## src/rtl/gpio_input_debounce.sv

```systemverilog
// Per-bit input conditioner: two-flop synchroniser, consecutive-cycle debounce
// counter and registered rise/fall strobes for each raw board input.
module gpio_input_debounce #(
    parameter int                    NUM_INPUTS      = 6,
    parameter int                    DEBOUNCE_CYCLES = 1000000,
    parameter logic [NUM_INPUTS-1:0] RESET_VALUE     = '0
) (
    input  logic                  sys_clk,
    input  logic                  rst,
    input  logic [NUM_INPUTS-1:0] raw_in,
    output logic [NUM_INPUTS-1:0] debounced_out,
    output logic [NUM_INPUTS-1:0] rise_pulse,
    output logic [NUM_INPUTS-1:0] fall_pulse,
    output logic                  any_change
);

    localparam int              CW      = $clog2(DEBOUNCE_CYCLES + 1);
    localparam logic [CW-1:0]   CNT_MAX = CW'(DEBOUNCE_CYCLES - 1);

    logic [NUM_INPUTS-1:0] sync1_q, sync2_q;
    logic [NUM_INPUTS-1:0] stable_q, stable_d;
    logic [NUM_INPUTS-1:0] rise_q, rise_d;
    logic [NUM_INPUTS-1:0] fall_q, fall_d;
    logic                  any_q, any_d;
    logic [CW-1:0]         cnt_q [NUM_INPUTS];
    logic [CW-1:0]         cnt_d [NUM_INPUTS];

    always_comb begin
        // NOTE: every combinational output gets a default first so no path leaves it unassigned (no latch).
        stable_d = stable_q;
        rise_d   = '0;
        fall_d   = '0;
        for (int i = 0; i < NUM_INPUTS; i++) begin
            cnt_d[i] = '0;
            // Any cycle of agreement leaves the counter at zero, so counting is strictly consecutive.
            if (sync2_q[i] != stable_q[i]) begin
                if (cnt_q[i] == CNT_MAX) begin
                    stable_d[i] = sync2_q[i];
                    rise_d[i]   = sync2_q[i];
                    fall_d[i]   = ~sync2_q[i];
                end else begin
                    cnt_d[i] = cnt_q[i] + CW'(1);
                end
            end
        end
        any_d = |{rise_d, fall_d};
    end

    always_ff @(posedge sys_clk) begin
        // NOTE: sequential state uses non-blocking assignments so every register samples pre-edge values.
        if (rst) begin
            sync1_q  <= RESET_VALUE;
            sync2_q  <= RESET_VALUE;
            stable_q <= RESET_VALUE;
            rise_q   <= '0;
            fall_q   <= '0;
            any_q    <= 1'b0;
            // NOTE: the counter array is small flop storage, not RAM, so it is cleared to abandon any count in progress.
            for (int i = 0; i < NUM_INPUTS; i++) begin
                cnt_q[i] <= '0;
            end
        end else begin
            sync1_q  <= raw_in;
            sync2_q  <= sync1_q;
            stable_q <= stable_d;
            rise_q   <= rise_d;
            fall_q   <= fall_d;
            any_q    <= any_d;
            cnt_q    <= cnt_d;
        end
    end

    assign debounced_out = stable_q;
    assign rise_pulse    = rise_q;
    assign fall_pulse    = fall_q;
    assign any_change    = any_q;

endmodule

```

## config.mk

```make
export PLATFORM = ihp-sg13g2
export DESIGN_NAME = gpio_input_debounce
export DESIGN_NICKNAME = d
export VERILOG_FILES = /design/src/rtl/gpio_input_debounce.sv
export SDC_FILE = /design/constraint.sdc
export NUM_CORES = 1
export LEC_CHECK = 0
export ABC_AREA = 0
export ABC_CLOCK_PERIOD_IN_PS = 1500
export BUFFER_PORTS_ARGS = -buffer_cell sg13g2_buf_4
export CORE_UTILIZATION = 40
export DETAILED_ROUTE_END_ITERATION = 8
export SLEW_MARGIN = 20
export SYNTH_ARGS = -nofsm -noshare
export SYNTH_HDL_FRONTEND = slang
export SYNTH_SLANG_ARGS = --single-unit
export TNS_END_PERCENT = 50
```

## constraint.sdc

```tcl
create_clock -name sys_clk -period 1.5 [get_ports sys_clk]
set_clock_uncertainty 0.15 [all_clocks]
set_input_delay 0.3 -clock sys_clk [delete_from_list [all_inputs] [get_ports sys_clk]]
set_output_delay 0.3 -clock sys_clk [all_outputs]
set_load 0.02 [all_outputs]
```

==> flow_summary.yaml, run 1 <==
min_path:
  hp-start: "rst"
  hold_path_class: "in2reg"
critical_path:
  rr_startpoint: "cnt_q[22]$_SDFF_PP0_"
  reg2reg_slack_ns: 0.11
  worstPathMaxFanout: 4
  cp-startpoint: "cnt_q[22]$_SDFF_PP0_"
  worstPathArrival_ns: 1.48
  critPathCaptureType: "register"
  critPathLaunchType: "register"
  required_ns: 1.59
  path_class: "reg2reg"
floorplanning:
  die_w_um: 216
  row_count: 47
  dieArea_mm2: 0.0467
  initial_utilization_pct: 40.9
  die_y_um: 216
  tapCellCount: 0
  boundaryPins: 27
  coreArea_mm2: 0.0321
cells_and_area:
  drive_gt1_share_pct: 10.5
  nNetsFinal: 988
  final_cells: 987
  diodes: 0
  area_growth_pct: 25.5
pwr:
  ir_drop_mv: 10.8
  swShare_pct: 14.1
  p_leak_nw: 1060
  power.combinational.fraction_pct: 1.3
  switchingPower_mw: 1.43
  internal_power_mw: 8.70
  p_seq_share_pct: 54.2
  power.total_mw: 10.1
  p_per_area_mw_per_mm2: 614
  clkPwrFrac_pct: 44.6
yosys:
  synth.top_cells.by_count: "dfrbpq_1, nor2_1, xor2_1, xnor2_1, nand2_1"
  synth_area_leaders: "dfrbpq_1, xor2_1, nor2_1, xnor2_1, nand4_1"
  synthFlopType: "dfrbpq_1"
  ys_types: 29
  yosysTopAreaCellShare_pct: 56.4
  synth_area_per_cell_um2: 18.2
  synthCells: 721
  synth_seq_area_share_pct: 56.4
  yosysMostFrequentCell: "dfrbpq_1"
  syn_area_mm2: 0.0131
  ys_ff_latch: 151
  synth_warnings: 1
  synth.largest_area_cell: "dfrbpq_1"
sta:
  final_max_slew_viol_count: 0
  finalCritPeriodShare_pct: 92.8
  rsz0062_at_grt: "yes"
  drv_fanout: 1
  slew_headroom_pct: 89.5
  period_needed_ns: 1.39
  max_slew.worst_pin.slew_ns: 0.264
  final-setup-viol-count: 0
  fmax_ghz: 0.718
  hold_viol: 0
grt:
  grt_pass1_vias: 5149
  grt_max_degree: 17
  grt_overflow: 0
  antenna_found_initial: 0
  grt_pass1_wl_um: 29600
  grt_util_all_layers_pct: 5.21
cts:
  clk_latency_ns: 0.37
  cts.clk_slew.worst_paths_ns: 0.03
  clkSinkCount: 151
  tritoncts: "built"
  ctsHtreeMaxLevel: 5
  cts_buffer_depth: 3
  numCtsBuffers: 49
  clockRootBuffer: "buf_8"
routing:
  first_iter_violations: 170
  drt-pass1-iter-count: 4
  viasPerCell: 5.10
  final_antenna_net_count: 0
  vias: 5036
  routed_wl_um: 17700
  wl_per_cell_um: 17.9
  wl_metal2_um: 10100
  drc_errors: 0
  route.metal3.wl_um: 7300
  dr_wl_metal4_um: 286
place:
  gp_congestion: 0.450
  port_buffers: 26
  hpwl_um: 12900
  place_inst: 918
run_status:
  outcome: "finished, violations left"
  violations: "max-fanout violations"
run:
  drv.max_cap_violation_count: 0
## registers in the layout, indices dropped and copies added, names as in the netlist
signal	flops
sync2_q	6
rise_pulse	6
cnt_q	120
any_change	1
fall_pulse	6
debounced_out	6
sync1_q	6
## through the flow
stage / util [%] / area, um^2 / setup slack (ns) / TNS, ns / hold WS [ns]
final: 51.4 / 16500 / 0.108 / 0 / 0.0215
after global routing: 51.4 / 16500 / -0.0205 / -0.0205 / 0.00709
after CTS: 51.1 / 16400 / 0.0445 / 0 / 0.0196
after floorplan: - / 14200 / 0.0868 / 0 / 0.0964
after detailed placement: 45.9 / 14700 / 0.0531 / 0 / 0.0995
after global placement: 45.9 / 14700 / 0.0694 / 0 / 0.0981
## path summary, 6_finish.rpt
check                                to  depth (start not counted)
setup / recovery  any_change$_SDFF_PP0_                          6
hold / removal    sync1_q[0]$_SDFF_PP0_                          3
setup reg to reg  any_change$_SDFF_PP0_                          6
hold reg to reg   sync2_q[4]$_SDFF_PP0_                          1
## area by class of cell
type	count	area [um^2]
Clock buffer	49	1500
Clock inverter	9	49.0
Fill cell	1797	15600
Inverter	36	196
Multi-Input combinational cell	493	5190
Sequential cell	151	7400
Tie cell	151	1100
Timing Repair Buffer	98	1050
## cell families after synthesis
group | synth area share [%]
AND/OR/NAND/NOR | 24.8
AO/OA/AOI/OAI | 1.40
flip-flops | 56.4
multiplexers | 0.553
other | 0.0553
XOR/XNOR | 12.5
buffers and inverters | 4.35
## per-layer routing
metal   global-route usage [%]  vias to the layer above  share of wire (%)
Metal5                       0                        -                  0
Metal4                  0.0467                        0                1.6
Metal3                    8.04                       51                 41
Metal2                    13.3                     2077                 57
Metal1                       -                     2908                  -
## power groups by stage
stage | clock network (mW) | logic (mW) | registers, mW
after floorplan | 0 | 0.0801 | 5.53
after global placement | 0 | 0.111 | 5.53
after detailed placement | 0 | 0.110 | 5.53
after CTS | 4.59 | 0.121 | 5.48
after global routing | 4.81 | 0.146 | 5.48
final | 4.51 | 0.127 | 5.48
## cells in the final DEF, fill, tap and decap left out, drive strengths merged, types with 13 or more instances in the layout
| cell type | count |
|---|---|
| xor2 | 66 |
| and4 | 13 |
| xnor2 | 47 |
| dfrbpq | 151 |
| and2 | 13 |
| nand3 | 33 |
| nand4 | 37 |
| nor2 | 131 |
| nor2b | 17 |
| buf | 141 |
| inv | 45 |
| nor4 | 34 |
| tiehi | 151 |
| nand2 | 42 |
## repair_timing
action / in CTS / in global routing
setup buffers: 0 / 5
endpoints found under the hold margin: 6 / 0
hold buffers: 6 / 0
setup endpoints to repair: 0 / 76
resized for setup: 0 / 13
## critical path, cell delays in order (launching register included)
cell,delay [ns]
dfrbpq_1,0.20
nand4_1,0.17
buf_1,0.14
nor4_1,0.20
nand4_1,0.20
and4_1,0.15
a21oi_1,0.06
(Power assumes the default switching activity.)
==> run 2: changes to the inputs <==
--- a/config.mk
+++ b/config.mk
@@ -5,7 +5,7 @@
 export SDC_FILE = /design/constraint.sdc
 export NUM_CORES = 1
 export LEC_CHECK = 0
-export ABC_AREA = 0
+export ABC_AREA = 1
 export ABC_CLOCK_PERIOD_IN_PS = 1500
 export BUFFER_PORTS_ARGS = -buffer_cell sg13g2_buf_4
 export CORE_UTILIZATION = 40
==> run 2 against run 1 <==
Compared with the run above:
- the run ends with max-fanout violations, negative setup slack unresolved
- combinational power increased by 6%
- sequential cell count unchanged
- cell area increased by 5.0%
- total power increased by 0.36%
- sequential power about the same
- clock power about the same
- core utilization increased by 6.8 points
- critical path type unchanged
- largest power group unchanged
==> flow_summary.yaml, run 2 <==
pwr:
  swShare_pct: 14.3
  p_per_area_mw_per_mm2: 587
  clkPwrFrac_pct: 44.7
  power.combinational.fraction_pct: 1.3
  ir_drop_mv: 10.5
  internal_power_mw: 8.70
  power.total_mw: 10.2
  p_leak_nw: 874
  switchingPower_mw: 1.45
  p_seq_share_pct: 54.0
yosys:
  syn_area_mm2: 0.0123
  synth.largest_area_cell: "dfrbpq_1"
  synth.top_cells.by_count: "nor2_1, dfrbpq_1, inv_1, nor3_1, nand2_1"
  synthFlopType: "dfrbpq_1"
  synth_seq_area_share_pct: 60.2
  synthCells: 752
  yosysMostFrequentCell: "nor2_1"
  yosysTopAreaCellShare_pct: 60.2
  synth_area_leaders: "dfrbpq_1, nor2_1, nor3_1, inv_1, nand2_1"
  ys_ff_latch: 151
  synth_warnings: 1
  synth_area_per_cell_um2: 16.3
  ys_types: 25
critical_path:
  cp_common_cell: "nor3_2"
  critPathCaptureType: "register"
  worstPathMaxFanout: 5
  path_class: "reg2reg"
  reg2reg_slack_ns: -0.20
  required_ns: 1.59
  worstPathArrival_ns: 1.79
  critPathLaunchType: "register"
  path_cells: "nand2_2 > nor3_2 > nand4_1 > buf_2 > nor3_2 > nand3_1 > nor3_2 > nand3_1 > nor3_2 > and2_2 > nor2_2 > nor2_1"
  cp-startpoint: "cnt_q[0]$_SDFF_PP0_"
  rr_startpoint: "cnt_q[0]$_SDFF_PP0_"
  reg2reg_to: "cnt_q[18]$_SDFF_PP0_"
  r2r.worst_path.cells: 12
  slowest_delay_ns: 0.19
  critical-path-slowest-cell: "dfrbpq_2"
  critPathCapture: "cnt_q[18]$_SDFF_PP0_"
sta:
  final-setup-viol-count: 31
  drv_fanout: 1
  fmax_ghz: 0.589
  slew_headroom_pct: 91.1
  whs_ns: 0.0945
  finalCritPeriodShare_pct: 113
  period_needed_ns: 1.70
  max_slew.worst_pin.slew_ns: 0.224
  hold_viol: 0
  setup-tns-final_ns: -3.48
  rsz0062_at_grt: "yes"
  worst_slack_ns: -0.197
  final_max_slew_viol_count: 0
min_path:
  hold_path_class: "reg2reg"
cells_and_area:
  area_growth_pct: 40.8
  stdcell_area_mm2: 0.0173
  diodes: 0
  largest_reg_flops: 120
  drive_gt1_share_pct: 22.8
  top_register: "cnt_q"
  fin_util_pct: 58.2
  layout_commonest_cell: "tiehi"
  final_cells: 1153
  mostFrequentLayoutCells: "tiehi, dfrbpq_1, buf_1, nor2_1, inv_1"
  nNetsFinal: 1154
grt:
  grt_max_degree: 17
  grt_pass1_vias: 5661
  grt_pass1_wl_um: 31300
  grt_overflow: 0
  grt_util_all_layers_pct: 5.85
  antenna_found_initial: 0
cts:
  clk_latency_ns: 0.38
  cts.clk_slew.worst_paths_ns: 0.03
  clkSinkCount: 151
  tritoncts: "built"
  ctsHtreeMaxLevel: 5
  clockRootBuffer: "buf_8"
  cts_buffer_depth: 3
  numCtsBuffers: 49
floorplanning:
  coreArea_mm2: 0.0297
  tapCellCount: 0
  initial_utilization_pct: 41.3
  boundaryPins: 27
  dieArea_mm2: 0.0442
  row_count: 45
  die_y_um: 210
  die_w_um: 210
place:
  gp_congestion: 0.458
  dp_slack_ns: -0.173
  port_buffers: 26
  dpl-instance-area_mm2: 0.0146
  hpwl_um: 13100
  place_inst: 1039
run_status:
  outcome: "finished, violations left"
  violations: "max-fanout violations, negative setup slack"
routing:
  drc_errors: 0
  routed_wl_um: 18800
  viasPerCell: 4.74
  drt-pass1-iter-count: 4
  first_iter_violations: 169
  wl_per_cell_um: 16.3
  vias: 5467
  final_antenna_net_count: 0
run:
  drv.max_cap_violation_count: 0
run 2: cell type report:
cell class	instances	area, um^2
fill	1606	12400
sequential	151	7420
multi-input combinational	475	4560
timing repair buffer	205	1990
clock buffer	49	1500
tie	151	1100
inverter	113	679
clock inverter	9	49.0
run 2: metal layers:
metal / track usage, % / part of all wire (%) / wire length (um)
Metal5: 0 / 0 / 0
Metal3: 9.07 / 40 / 7560
Metal4: 0.180 / 1.7 / 323
Metal2: 14.8 / 58 / 11000
run 2: cell families (layout without fill, tap and decap cells):
family | Yosys count | count (layout) | share of synthesized area [%]
XOR/XNOR | 3 | 3 | 0.354
other | 1 | 151 | 0.0591
flip-flops | 151 | 151 | 60.2
buffers and inverters | 125 | 376 | 5.71
AO/OA/AOI/OAI | 13 | 13 | 0.960
AND/OR/NAND/NOR | 459 | 459 | 32.7
run 2: critical path: cells and delay by family (launching register included):
kind,cells,cell delay (ns)
AND/OR/NAND/NOR,11,1.13
flip-flops,1,0.19
buffers and inverters,1,0.12
run 2: worst min-delay path by stage:
stage	slack, ns	start	to	depth (start not counted)
after floorplan	0.1	sync1_q[0]$_SDFF_PP0_	sync2_q[0]$_SDFF_PP0_	1
final	0.09	sync1_q[2]$_SDFF_PP0_	sync2_q[2]$_SDFF_PP0_	1
after global routing	0.06	sync1_q[2]$_SDFF_PP0_	sync2_q[2]$_SDFF_PP0_	1
after global placement	0.10	sync1_q[2]$_SDFF_PP0_	sync2_q[2]$_SDFF_PP0_	1
after detailed placement	0.10	sync1_q[0]$_SDFF_PP0_	sync2_q[0]$_SDFF_PP0_	1
after CTS	0.1	sync1_q[2]$_SDFF_PP0_	sync2_q[2]$_SDFF_PP0_	1
run 2: repair_timing:
| action | 4_1_cts | 5_1_grt |
|---|---|---|
| pin swaps | 15 | 26 |
| endpoints found under the setup margin | 49 | 119 |
| gates cloned | 0 | 0 |
| hold buffers | 7 | 0 |
| gates resized for setup | 33 | 117 |
| hold endpoints to repair | 9 | 0 |
| setup buffers | 63 | 23 |
run 2: power by group through the flow:
stage	Sequential, mW	Combinational [mW]	Clock [mW]
2_1_floorplan	5.53	0.0741	0
3_3_place_gp	5.53	0.105	0
3_5_place_dp	5.53	0.105	0
4_1_cts	5.48	0.119	4.61
5_1_grt	5.48	0.152	4.81
6_report	5.48	0.134	4.54
==> run 3: changes to the inputs <==
--- a/config.mk
+++ b/config.mk
@@ -7,7 +7,7 @@
 export LEC_CHECK = 0
 export ABC_AREA = 1
 export ABC_CLOCK_PERIOD_IN_PS = 1500
-export BUFFER_PORTS_ARGS = -buffer_cell sg13g2_buf_4
+export BUFFER_PORTS_ARGS = -buffer_cell sg13g2_buf_1
 export CORE_UTILIZATION = 40
 export DETAILED_ROUTE_END_ITERATION = 8
 export SLEW_MARGIN = 20
==> run 3 against run 2 <==
Compared with the run above:
- the run still ends with max-fanout violations, negative setup slack unresolved
- non-clock buffer count is 4 higher
- sequential power hardly changed
- count of clock-buffer cells in the layout stayed put
- die area stayed put
- sequential share of layout area is 0.34 points higher
- critical path type unchanged
- wire length is 0.23% lower
- register-to-register slack hardly changed
- critical endpoint is now cnt_q[78]$_SDFF_PP0_
- sequential cell count stayed put
- fmax hardly changed
- via count is 0.44% higher
- cell count is 0.35% higher
==> flow_summary.yaml, run 3 (same netlist as run 2, synthesis figures left out) <==
run_status:
  outcome: "finished, violations left"
  violations: "max-fanout violations, negative setup slack"
place:
  gp_congestion: 0.457
  dpl-instance-area_mm2: 0.0144
  port_buffers: 26
  place_inst: 1037
  hpwl_um: 12800
critical_path:
  cp_common_cell: "nor3_2"
  worstPathArrival_ns: 1.80
  path_cells: "nand2_2 > nor3_2 > nand4_1 > buf_2 > nor3_2 > nand3_1 > nor3_2 > nand3_1 > nor3_2 > and2_1 > nor2_2 > nor2_2"
  worstPathMaxFanout: 5
  critPathCaptureType: "register"
  r2r.worst_path.cells: 12
  slowest_delay_ns: 0.18
  critPathLaunchType: "register"
  required_ns: 1.60
  path_class: "reg2reg"
  critical-path-slowest-cell: "dfrbpq_2"
grt:
  antenna_found_initial: 0
  grt_pass1_wl_um: 31000
  grt_util_all_layers_pct: 5.83
  grt_pass1_vias: 5606
  grt_overflow: 0
  grt_max_degree: 17
cts:
  ctsHtreeMaxLevel: 5
  numCtsBuffers: 49
  clockRootBuffer: "buf_8"
  cts_buffer_depth: 3
  cts.clk_slew.worst_paths_ns: 0.03
  tritoncts: "built"
  clkSinkCount: 151
  clk_latency_ns: 0.37
sta:
  finalCritPeriodShare_pct: 113
  final_max_slew_viol_count: 0
  slew_headroom_pct: 87.8
  max_slew.worst_pin.slew_ns: 0.307
  worst_slack_ns: -0.197
  rsz0062_at_grt: "yes"
  hold_viol: 0
  whs_ns: 0.0432
  fmax_ghz: 0.589
  final-setup-viol-count: 49
  drv_fanout: 1
  period_needed_ns: 1.70
min_path:
  hold_depth: 3
  hold_path_class: "in2reg"
floorplanning:
  coreArea_mm2: 0.0297
  tapCellCount: 0
  row_count: 45
  die_w_um: 210
  boundaryPins: 27
  dieArea_mm2: 0.0442
  die_y_um: 210
  initial_utilization_pct: 41.3
cells_and_area:
  diodes: 0
  top_register: "cnt_q"
  area_growth_pct: 39.6
  largest_reg_flops: 120
  stdcell_area_mm2: 0.0172
  drive_gt1_share_pct: 22.2
  fin_util_pct: 57.7
  layout_commonest_cell: "buf_1"
  mostFrequentLayoutCells: "buf_1, tiehi, dfrbpq_1, nor2_1, inv_1"
  final_cells: 1157
  nNetsFinal: 1158
routing:
  first_iter_violations: 255
  routed_wl_um: 18800
  dr_wl_metal4_um: 359
  final_antenna_net_count: 0
  wl_per_cell_um: 16.2
  vias: 5491
  viasPerCell: 4.75
  wl_metal2_um: 10900
  route.metal3.wl_um: 7550
  drt-pass1-iter-count: 4
  drc_errors: 0
pwr:
  power.total_mw: 10.1
  p_leak_nw: 876
  p_per_area_mw_per_mm2: 591
  ir_drop_mv: 15.9
run:
  drv.max_cap_violation_count: 0
## run 3: final timing paths
path                              start                     to  slack (ns)
setup / recovery   cnt_q[61]$_SDFF_PP0_   cnt_q[78]$_SDFF_PP0_       -0.20
hold / removal                      rst  sync2_q[5]$_SDFF_PP0_        0.04
setup reg to reg   cnt_q[61]$_SDFF_PP0_   cnt_q[78]$_SDFF_PP0_       -0.20
hold reg to reg   sync1_q[2]$_SDFF_PP0_  sync2_q[2]$_SDFF_PP0_        0.10
## run 3: metrics by stage
stage | TNS (ns) | setup slack (ns)
after global routing | -12.13 | -0.395
after floorplan | -3.80 | -0.224
after global placement | -2.46 | -0.134
after detailed placement | -3.39 | -0.166
final | -4.39 | -0.197
after CTS | -3.76 | -0.174
## run 3: power by group
group	total (mW)	switching (mW)	internal, mW
logic	0.126	0.0845	0.0416
registers	5.48	0.00538	5.48
clock network	4.53	1.35	3.18
total	10.1	1.44	8.70
## run 3: worst max-delay path, delay by kind of cell (launching register included)
kind / cells / cell delay, ns
simple gates: 11 / 1.12
flops: 1 / 0.18
buf+inv: 1 / 0.12
## run 3: area by class of cell
cell class	count	area (um^2)
Clock buffer	49	1500
Clock inverter	9	49.0
Fill cell	1613	12600
Inverter	113	682
Multi-Input combinational cell	475	4610
Sequential cell	151	7420
Tie cell	151	1100
Timing Repair Buffer	209	1800
## run 3: what timing repair did
action / CTS / global route
pin swaps: 16 / 30
hold buffers: 6 / 0
setup endpoints to repair: 54 / 124
cloned: 0 / 0
gates resized for setup: 41 / 130
endpoints found under the hold margin: 6 / 0
setup buffers: 53 / 40
## run 3: routing by layer
layer | up-vias | share of wire [%] | GRT usage (%)
Metal1 | 3178 | - | -
Metal2 | 2247 | 58 | 15.0
Metal3 | 64 | 40 | 8.96
Metal4 | 2 | 1.9 | 0
Metal5 | - | 0.016 | 0
